File: src/rtl/cpu_step_ctrl.sv
// cpu_step_ctrl: clean single-step / auto-run clock for a pipelined CPU,
// fed by a debounced push button or a selectable-rate period timer.
module cpu_step_ctrl #(
    parameter int DEBOUNCE_CYCLES = 1000000,
    parameter int HIGH_CYCLES     = 4,
    parameter int LOW_CYCLES      = 4,
    parameter int PERIOD_BASE     = 65536
) (
    input  logic        clk,
    input  logic        reset,
    input  logic        btn_step,
    input  logic        run_en,
    input  logic [1:0]  rate_sel,
    input  logic        halt,
    input  logic        cnt_clr,
    output logic        cpu_clk,
    output logic [15:0] step_cnt,
    output logic        busy,
    output logic        btn_db
);
    localparam int DW = $clog2(DEBOUNCE_CYCLES + 1);
    localparam int PW = $clog2(PERIOD_BASE * 64 + 1);
    localparam int TW = $clog2((HIGH_CYCLES > LOW_CYCLES ? HIGH_CYCLES : LOW_CYCLES) + 1);

    typedef enum logic [1:0] {IDLE, HIGH, LOW} state_t;

    state_t        state, state_n;
    logic          sync0, sync1, db_q;
    logic [DW-1:0] db_cnt;
    logic [PW-1:0] pcnt, period;
    logic [1:0]    rate_q;
    logic [TW-1:0] tcnt;
    logic          pend, pend_auto, pend_n, pend_auto_n;
    logic          run, man_req, auto_req, req, pend_eff, phase_end, enter_high;

    // 3 - rate_sel is simply ~rate_sel on two bits; shift by twice that
    assign period     = PW'(PERIOD_BASE) << {~rate_sel, 1'b0};
    assign run        = run_en && !halt && rate_sel == rate_q;
    assign auto_req   = run && pcnt == period - PW'(1);
    assign man_req    = btn_db && !db_q && !run_en;
    assign req        = man_req || auto_req;
    assign pend_eff   = pend && !(halt && pend_auto);
    assign phase_end  = tcnt == TW'((state == HIGH ? HIGH_CYCLES : LOW_CYCLES) - 1);
    assign enter_high = state_n == HIGH && state != HIGH;

    always_ff @(posedge clk or negedge reset) begin
        if (!reset) begin
            sync0  <= 1'b0;
            sync1  <= 1'b0;
            db_q   <= 1'b0;
            btn_db <= 1'b0;
            db_cnt <= '0;
            rate_q <= 2'd0;
            pcnt   <= '0;
        end else begin
            sync0  <= btn_step;
            sync1  <= sync0;
            db_q   <= btn_db;
            rate_q <= rate_sel;
            if (sync1 == btn_db) begin
                db_cnt <= '0;
            end else if (db_cnt == DW'(DEBOUNCE_CYCLES - 1)) begin
                db_cnt <= '0;
                btn_db <= sync1;
            end else begin
                db_cnt <= db_cnt + DW'(1);
            end
            pcnt <= (!run || auto_req) ? '0 : pcnt + PW'(1);
        end
    end

    // a request seen in the last LOW cycle starts the next pulse directly
    always_comb begin
        state_n = state;
        case (state)
            IDLE:    state_n = (req || pend_eff) ? HIGH : IDLE;
            HIGH:    state_n = phase_end ? LOW : HIGH;
            LOW:     state_n = phase_end ? ((req || pend_eff) ? HIGH : IDLE) : LOW;
            default: state_n = IDLE;
        endcase
    end

    assign pend_n      = enter_high ? 1'b0 : pend_eff || (req && state != IDLE);
    assign pend_auto_n = pend_eff ? pend_auto : !man_req;

    always_ff @(posedge clk or negedge reset) begin
        if (!reset) begin
            state     <= IDLE;
            tcnt      <= '0;
            pend      <= 1'b0;
            pend_auto <= 1'b0;
            cpu_clk   <= 1'b0;
            busy      <= 1'b0;
            step_cnt  <= 16'd0;
        end else begin
            state     <= state_n;
            tcnt      <= (state_n != state) ? '0 : tcnt + TW'(1);
            pend      <= pend_n;
            pend_auto <= pend_auto_n;
            cpu_clk   <= state_n == HIGH;
            busy      <= state_n != IDLE;
            step_cnt  <= cnt_clr ? 16'd0 : step_cnt + 16'(enter_high);
        end
    end
endmodule
File: config.mk
export PLATFORM = asap7
export DESIGN_NAME = cpu_step_ctrl
export DESIGN_NICKNAME = d
export VERILOG_FILES = /design/src/rtl/cpu_step_ctrl.sv
export SDC_FILE = /design/constraint.sdc
export NUM_CORES = 1
export LEC_CHECK = 0
export BUFFER_PORTS_ARGS = -buffer_cell BUFx2_ASAP7_75t_R
export CORE_MARGIN = 3
export CORE_UTILIZATION = 45
export CORNER = TC
export CTS_BUF_LIST = BUFx8_ASAP7_75t_R
export CTS_CLUSTER_DIAMETER = 50
export CTS_CLUSTER_SIZE = 30
export DETAILED_ROUTE_END_ITERATION = 8
export PLACE_DENSITY = 0.73
export SETUP_SLACK_MARGIN = 15.0
export SYNTH_ARGS = -nofsm -noshare
export SYNTH_HDL_FRONTEND = slang
export SYNTH_SLANG_ARGS = --single-unit
File: constraint.sdc
# times in ps, capacitances in fF
create_clock -name clk -period 860 [get_ports clk]
set_input_delay 129 -clock clk [delete_from_list [all_inputs] [get_ports clk]]
set_output_delay 129 -clock clk [all_outputs]
set_load 1 [all_outputs]
Word-level counts from Yosys, hierarchy flattened --
Cells that the tools add are included. W data, S select, Z words.
Storage, ports and cells: register bits after elaboration 74, latch bits 0, bits in writable memories 0, bits in read-only memories 0, input port bits 8, output and inout port bits 19, word-level logic and storage cells 65, memories kept 0
Cells by class: add/subtract/negate cells 5, multipliers 0, divide/modulo/power cells 0, $lt $le $gt $ge 0, equal/unequal tests 10, shifts and indexed selects 1, muxes and demuxes 10, bitwise logic cells 2, reduce and logical (&&, ||, !) cells 23
Operators by type and width (count):
- $mux W20 | 2
- $add A23 B1 Y23 const B | 1
- $eq A23 B23 Y1 | 1
- $mux W23 | 1
- $shl A17 B3 Y23 const A | 1
- $sub A23 B1 Y23 const B | 1
- $add A20 B1 Y20 const B | 1
- $eq A20 B20 Y1 const B | 1
- $add A16 B1 Y16 | 1
- $mux W16 | 1
- $logic_and A1 B1 Y1 | 9
- $logic_not A1 Y1 | 6
- $pmux W2 S3 | 1
- $eq A2 B1 Y1 const B | 2
- $logic_or A1 B1 Y1 | 4
- $mux W2 | 2
- $reduce_bool A2 Y1 | 2
- $add A3 B1 Y3 const B | 1
- $eq A3 B2 Y1 const B | 1
- $mux W3 | 1
- $eq A2 B2 Y1 | 1
- $eq A2 B2 Y1 const B | 1
- $logic_not A2 Y1 | 1
- $mux W1 | 2
- 6 further kinds | 6

Longest topological paths before layout --
Gate-level depths: netlist (run 1).
depth after elaboration 14, gate-level depth with buffers 9, gate-level depth less buffers 6

Worst setup path before layout (run 1) --
OpenSTA, ideal clock, no wires.
path kind input to register, start point input rate_sel[1], end point register step_cnt[11], setup time 18.8 ps, arrival 366.9 ps, data required time 841.2 ps, slack 474.3 ps, stages 8, path buffers 2, cells stage by stage XOR2x2 AND4x1 BUFx2 AND3x1 AO31x2 BUFx2 AND3x1 OA21x2
Between the ends: word-level cells in the longest chain between the ends 14, elaborated cells between the ends (all ways) 16, classes of those cells add/sub (2); eq/ne (3); shift (1); mux (4); bitwise (1); reduce/logical (5)
RTL lines:
- start: declaration | RTL line 13 | input logic [1:0] rate_sel,
- $not A2 Y2 | RTL line 37 | assign period = PW'(PERIOD_BASE) << {~rate_sel, 1'b0};
- $shl A17 B3 Y23 | RTL line 37
- $sub A23 B1 Y23 | RTL line 39 | assign auto_req = run && pcnt == period - PW'(1);
- $eq A23 B23 Y1 | RTL line 39
- $logic_and A1 B1 Y1 * | RTL line 39
- $logic_or A1 B1 Y1 * | RTL line 41 | assign req = man_req || auto_req;
- $logic_or A1 B1 Y1 * | RTL line 76, 78
- $mux W1 * | RTL line 76, 78
- $mux W2 | RTL line 78 | LOW: state_n = phase_end ? ((req || pend_eff) ? HIGH : IDLE) : LOW;
- $pmux W2 S3 * | RTL line 75 | case (state)
- $eq A2 B1 Y1 * | RTL line 44 | assign enter_high = state_n == HIGH && state != HIGH;
- $logic_and A1 B1 Y1 * | RTL line 44
- $add A16 B1 Y16 * | RTL line 102 | step_cnt <= cnt_clr ? 16'd0 : step_cnt + 16'(enter_high);
- $mux W16 * | RTL line 102
- end signal: assignment | RTL line 102
- end: declaration | RTL line 17 | output logic [15:0] step_cnt,
Every way passes the cells marked *; elsewhere a longest branch is shown, timed or not. A chain may end at the register's enable or synchronous reset.

Worst setup path in the final report (run 1) --
start point register pcnt[0], end point register step_cnt[7]
Between the ends: word-level cells in the longest chain between the ends 11
RTL lines:
- start: declaration | RTL line 30 | logic [PW-1:0] pcnt, period;
- start signal: assignment | RTL line 68 | pcnt <= (!run || auto_req) ? '0 : pcnt + PW'(1);
- $eq A23 B23 Y1 * | RTL line 39
- $logic_and A1 B1 Y1 * | RTL line 39
- $logic_or A1 B1 Y1 * | RTL line 41
- $logic_or A1 B1 Y1 * | RTL line 76, 78
- $mux W1 * | RTL line 76, 78
- $mux W2 | RTL line 78
- $pmux W2 S3 * | RTL line 75
- $eq A2 B1 Y1 * | RTL line 44
- $logic_and A1 B1 Y1 * | RTL line 44
- $add A16 B1 Y16 * | RTL line 102
- $mux W16 * | RTL line 102
Marks and branches as above.

==> results.toml, run 1 <==
[run_status]
status = "completed"

[global_route]
grt-ovfl-total = 0
grt_pass1_wl_um = 1632
grt_pass1_vias = 3402
grt.total_usage_pct = 4.099
grt_max_degree = 74

[route]
vias_per_cell = 6.707
initialDrtViolationCount = 113
vias = 3702
wl_um = 991
wl_per_cell_um = 1.795
firstDrtPassIters = 4
ant_nets = 0
post-route-drc-count = 0

[synth]
postSynthAreaPerCell_um2 = 0.1504
ys_warn_count = 1
synth_top_area_share_pct = 49.72
yosys-top-cells-count = "DFFASRHQNx1 (73), AND3x1 (39), INVx1 (36)"
async_reset_ff_share_pct = 100.0
synth.area.top_cells = "DFFASRHQNx1 (50%), AND3x1 (6.1%), OR3x1 (4.6%), NAND2x1 (4.4%), XOR2x2 (3.5%)"
ys_seq_elements = 73
syn_area_um2 = 55.65
yosysTopAreaCell = "DFFASRHQNx1"
synth_cell_types = 33
synth.most_common_cell = "DFFASRHQNx1"
yosysSeqAreaShare_pct = 49.72
synth_ff_type = "DFFASRHQNx1"
netlist_instances = 370

[sta]
layout_min_cycle_time_ps = 389.4
fmax_ghz = 2.568
maxSlewHeadroom_pct = 18.54
worstMarginPinSlew_ps = 260.7
fin_ws_ps = 470.6
rsz0062_at_grt = "no"
slew_violations = 0
finalSetupViolCount = 0
fin_worst_skew_ps = 3.552
fin_setup_tns_ps = 0
min_period_over_period_pct = 45.28
finalHoldViolCount = 0

[placed_design]
place_ws_ps = 428.7
dp.final_hpwl_um = 708.8
gp_congestion = 0.5447
port_buffers = 26

[critical_path]
critical_path.top_delay_family = "simple AND/OR/NAND/NOR gates"
crit_path_frequent_cell = "OR5x1"
max_stage_delay_ps = 76
cp_slowest_cell = "DFFASRHQNx1"
path_class = "reg2reg"
critPathLaunchType = "flip-flop"
path_cells = "OR5x1, OR3x1, OR2x2, OA31x2, OR5x1, OAI21x1"
cp_data_arrival_time_ps = 424
r2r_cells = 6
cp.required_ps = 894
critPathBufInv = 0
critPathCaptureType = "flip-flop"
worstPathMaxFanout = 15
critical_path_depth = 6

[power_and_ir_drop]
p_sw_share_pct = 30.89
intPower_mw = 0.09785
leakage_nw = 44.20
switchingPower_mw = 0.04376
clkPwrFrac_pct = 52.2
power_frac_seq_pct = 41.3
vdd_drop_max_mv = 1.613
p_per_area_nw_per_um2 = 2221
comb_power_share_pct = 6.5

[layout]
fill_cells = 615
area_growth_pct = 14.59
antenna_cells = 0
drive_gt1_share_pct = 23.94
finalNetCount = 475

[clocking]
clkSinkCount = 73
cts_max_path_buffers = 2
cts_inserted_buffers = 9
cts-root-buf = "BUFx8"
cts_setup_buffers = 0
hold_buffers = 0
cts_tree = "built"
cts_resized = 0
htreeDepth = 3
clk_pin_slew_worst_paths_ps = 16
clkLatencyLatePin_ps = 54

[floorplanning]
dieArea_um2 = 293.1
initial_core_util_pct = 46.55
coreArea_um2 = 119.6
num_rows = 40
die_height_um = 17.12
die_w_um = 17.12
pin_count = 27

[min_path]
hp-class = "reg2reg"
hold_depth = 1

[run]
cap_violations = 0
-- sequential cells by signal, summed over array words and instances (netlist names) --
| signal | flops |
|---|---|
| state | 2 |
| pend | 1 |
| sync0 | 1 |
| tcnt | 3 |
| busy | 1 |
| sync1 | 1 |
| pcnt | 23 |
| db_q | 1 |
| db_cnt | 20 |
| rate_q | 2 |
| pend_auto | 1 |
| step_cnt | 16 |
| btn_db | 1 |
-- worst paths after layout --
path / end / slack (ps) / from
min in group asynchronous: step_cnt[3] / 114 / reset
setup reg to reg: step_cnt[7] / 471 / pcnt[0]
hold / removal: sync1 / 47 / sync0
setup / recovery: step_cnt[7] / 471 / pcnt[0]
hold reg to reg: sync1 / 47 / sync0
max in group asynchronous: pcnt[21] / 671 / reset
-- worst register-to-register path, delay by kind of cell, from the launching register on --
family / cells / stage delay [ps]
simple gates: 4 / 235
flops: 1 / 76
compound gates: 2 / 59
-- layout by cell type, fill, tap and decap left out --
cell type / Yosys / final
AND5x1: 5 / 5
OA31x2: 1 / 1
AO21x2: 2 / 2
AND2x4: 3 / 3
OA21x2: 7 / 7
INVx2: 0 / 5
OA211x2: 7 / 7
OR4x1: 12 / 12
AND2x2: 9 / 9
INVx1: 36 / 36
OR5x1: 8 / 8
NOR3x1: 2 / 2
BUFx2: 9 / 26
AND3x1: 39 / 39
OR3x1: 29 / 29
NAND3x1: 1 / 1
DFFASRHQNx1: 73 / 73
BUFx8: 0 / 9
INVx3: 0 / 2
OA22x2: 1 / 1
NAND2x1: 28 / 28
AO31x2: 1 / 1
OAI21x1: 14 / 14
AND4x1: 5 / 5
AOI22x1: 1 / 1
AO21x1: 11 / 11
AOI211x1: 1 / 1
XNOR2x1: 1 / 1
NOR2x1: 17 / 17
TIEHIx1: 1 / 73
AOI21x1: 3 / 3
XOR2x2: 12 / 12
OR2x2: 20 / 20
BUFx3: 0 / 1
AND3x2: 7 / 7
-- layer usage --
metal	share of wire [%]	vias up	global-route usage, %	wire length (um)
M5	2.2	0	1.573	22
M3	48	202	7.714	480
M1	-	1394	-	-
M7	0	-	0	0
M4	8.1	21	1.198	80
M6	0	0	0	0
M2	41	2085	9.525	407
-- cells by family after synthesis --
group                     Yosys count  share of synthesized area [%]
AOI/OAI and AO/OA                  49                          10.06
xor gates and xnor gates           13                          3.773
buffers and inverters              49                          5.266
DFF                                73                          49.72
other                               1                        0.07860
and+or+nand+nor                   185                          31.10
-- area by class of cell --
cell class | instances | area, um2 | area share (%)
tie | 73 | 3.193 | 5.007
timing repair buffer | 27 | 1.983 | 3.109
clock inverter | 7 | 0.4374 | 0.6859
sequential | 73 | 27.67 | 43.39
multi-input combinational | 247 | 25.00 | 39.21
clock buffer | 9 | 1.575 | 2.469
tap | 80 | 2.333 | 3.658
inverter | 36 | 1.575 | 2.469
-- per-stage QoR --
step                      total power [mW]  hold slack, ps  utilization, %  area, um2  cells
after detailed placement           0.06904           47.92           51.66      61.76    536
after CTS                           0.1431           47.52           53.34      63.77    552
final                               0.1417           47.18           53.34      63.77    552
after global placement             0.06892           47.33           51.66      61.76    536
after floorplan                    0.06612           46.63               -      58.80    442
after global routing                0.1474           50.02           53.34      63.77    552
-- power groups by stage --
stage / Combinational, mW / Clock, mW / Sequential (mW)
2_1_floorplan: 0.00632 / 0 / 0.0598
3_3_place_gp: 0.00905 / 0 / 0.0599
3_5_place_dp: 0.00913 / 0 / 0.0599
4_1_cts: 0.00916 / 0.0755 / 0.0585
5_1_grt: 0.00997 / 0.0790 / 0.0585
6_report: 0.00921 / 0.0740 / 0.0585
(Power assumes the default switching activity.)
==> run 2, diff against run 1 <==
Settings changed: ABC_AREA set to 1, PLACE_DENSITY 0.73 to 0.75.
Clock period 860 ps to 350 ps, I/O delays scaled along.
==> run 2 against run 1 <==
Compared with the run above:
- maximum frequency rose by 17%
- sequential share of layout area fell by 3.7 points
- total power rose to 2.6 times the previous value
- synthesized area rose by 3.7%
- sequential power rose by 140%
- synthesized cell count rose by 9.5%
- via count rose by 0.32%
- critical path type unchanged
- critical endpoint is now step_cnt[12]
- largest cell class unchanged
- largest power group unchanged
==> results.toml, run 2 <==
[run_status]
status = "completed"

[critical_path]
r2r_end = "step_cnt[12]"
r2r-start = "pcnt[16]"
r2r_setup_slack_ps = 18
r2r_cells = 12
startpoint = "pcnt[16]"
cp.required_ps = 386
critPathLaunchType = "flip-flop"
critical_path.top_delay_family = "simple AND/OR/NAND/NOR gates"
critPathCaptureType = "flip-flop"
max_stage_delay_ps = 71
path_class = "reg2reg"
cp-endpoint = "step_cnt[12]"
worstPathMaxFanout = 4
cp_slowest_cell = "DFFASRHQNx1"
cp_data_arrival_time_ps = 368
path_cells = "NOR2x1, AND2x2, OAI21x1, NOR2x1, NAND2x2, OAI21x1, NAND3x2, BUFx6f, NOR3x2, NAND3x1, OAI21x1, NOR2x1"
critPathBufInv = 1
critical_path_depth = 12

[sta]
finalHoldViolCount = 0
holdWs_ps = 8.702
fin_worst_skew_ps = 3.508
maxSlewHeadroom_pct = 56.47
fin_ws_ps = 17.69
fin_setup_tns_ps = 0
rsz0062_at_grt = "yes"
min_period_over_period_pct = 94.95
slew_violations = 0
fmax_ghz = 3.009
finalSetupViolCount = 0
layout_min_cycle_time_ps = 332.3
worstMarginPinSlew_ps = 139.3

[synth]
synth_top_area_share_pct = 47.95
yosysSeqAreaShare_pct = 47.95
synth_adder_area_share_pct = 0
ys_warn_count = 1
postSynthAreaPerCell_um2 = 0.1425
yosys.area_share.simple_pct = 33.48
synthXorXnorAreaFrac_pct = 1.668
async_reset_ff_share_pct = 100.0
netlist_instances = 405
syn_area_um2 = 57.71
synth_ff_type = "DFFASRHQNx1"
synth_comb_area_leader = "simple AND/OR/NAND/NOR gates"
synth.area.top_cells = "DFFASRHQNx1 (48%), NAND2x1 (6.2%), AND3x1 (5.8%), NOR2x1 (5.8%), INVx1 (5.5%)"
yosys-top-cells-count = "DFFASRHQNx1 (73), INVx1 (73), NAND2x1 (41)"
synth_cell_types = 28
synth-compound-area-share_pct = 10.26
ys_seq_elements = 73
yosysTopAreaCell = "DFFASRHQNx1"

[layout]
finalNetCount = 544
antenna_cells = 0
drive_gt1_share_pct = 26.43
area_growth_pct = 20.92
mostFrequentLayoutCell = "INVx1"
final_cell_mix = "INVx1 (74), DFFASRHQNx1 (73), TIEHIx1 (73)"
largest_reg_flops = 23
largest-register = "pcnt"
reg_top3 = "pcnt (23), db_cnt (20), step_cnt (16)"
postLayoutCellArea_um2 = 69.78

[power_and_ir_drop]
switchingPower_mw = 0.1133
comb_power_share_pct = 7.3
vdd_drop_max_mv = 3.044
clkPwrFrac_pct = 54.8
intPower_mw = 0.2592
power_frac_seq_pct = 38.0
p_per_area_nw_per_um2 = 5339
leakage_nw = 49.81
p_sw_share_pct = 30.41

[floorplanning]
initial_core_util_pct = 46.19
dieArea_um2 = 300.1
coreArea_um2 = 124.9
die_w_um = 17.32
die_height_um = 17.32
pin_count = 27
num_rows = 41

[placed_design]
place_ws_ps = 6.933
port_buffers = 26
gp_congestion = 0.5193
dpl_cell_area_um2 = 65.52
dp.final_hpwl_um = 719.5

[clocking]
cts_max_path_buffers = 2
cts_tree = "built"
cts-root-buf = "BUFx8"
htreeDepth = 3
clk_pin_slew_worst_paths_ps = 17
cts_inserted_buffers = 9
clkLatencyLatePin_ps = 54
clkSinkCount = 73

[run]
cap_violations = 0

[global_route]
grt_pass1_vias = 3501
grt.total_usage_pct = 3.914
grt-ovfl-total = 0
grt_pass1_wl_um = 1601
grt_max_degree = 53

[route]
top_layer = "M5"
ant_nets = 0
vias = 3714
initialDrtViolationCount = 89
wl_m4_um = 103
wl_m2_um = 365
post-route-drc-count = 0
wl_m3_um = 468
wl_per_cell_um = 1.538
vias_per_cell = 5.961
firstDrtPassIters = 3
wl_um = 958

[min_path]
hp-class = "in2async"
## run 2: worst min-delay path by stage
stage | end | slack (ps) | cells after the start
after detailed placement | sync1 | 48 | 1
after global routing | rate_q[0] | 7 | 1
after CTS | rate_q[0] | 9 | 1
final | pcnt[8] | 9 | 1
after global placement | sync1 | 48 | 1
after floorplan | btn_db | 31 | 0
## run 2: routing by layer
layer | GRT usage, % | vias up
M5 | 1.015 | 0
M2 | 8.699 | 2057
M3 | 7.449 | 178
M7 | 0 | -
M6 | 0 | 0
M1 | - | 1455
M4 | 2.001 | 24
## run 2: cells by family after synthesis
family	count (synthesis)
XOR/XNOR	6
other	1
AND/OR/NAND/NOR	186
AO/OA/AOI/OAI	57
buffers and inverters	82
flip-flops	73
## run 2: per-stage QoR
stage                     utilization (%)  cells  power, mW
after floorplan                         -    477     0.1616
final                               55.85    623     0.3725
after detailed placement            52.44    588     0.1703
after global routing                55.85    623     0.3852
after global placement              52.44    588     0.1700
after CTS                           54.94    613     0.3734
## run 2: worst reg2reg max path, stage by stage, from the launching register on
cell and delay, ps:
DFFASRHQNx1 71, NOR2x1 21, AND2x2 26, OAI21x1 13, NOR2x1 17, NAND2x2 15, OAI21x1 20, NAND3x2 32
BUFx6f 26, NOR3x2 14, NAND3x1 30, OAI21x1 14, NOR2x1 14
## run 2: area by class of cell
class / count / area [um2]
Fill cell: 608 / 55.16
Sequential cell: 73 / 27.67
Multi-Input combinational cell: 249 / 26.40
Timing Repair Buffer: 52 / 4.330
Inverter: 78 / 3.499
Tie cell: 73 / 3.193
Tap cell: 82 / 2.391
Clock buffer: 11 / 1.925
Clock inverter: 5 / 0.3645
## run 2: timing repair
item                                    CTS  global route
setup buffers                             8            10
endpoints found under the setup margin   16            24
pin swaps                                 3            14
hold buffers                              1             0
endpoints found under the hold margin     1             0
resized for setup                         0             4
## run 2: power by group through the flow
stage	Clock (mW)	Sequential, mW	Combinational (mW)
global route	0.215	0.141	0.0290
floorplan	0	0.145	0.0165
finish	0.204	0.142	0.0270
detailed placement	0	0.145	0.0251
CTS	0.206	0.142	0.0262
global placement	0	0.145	0.0248
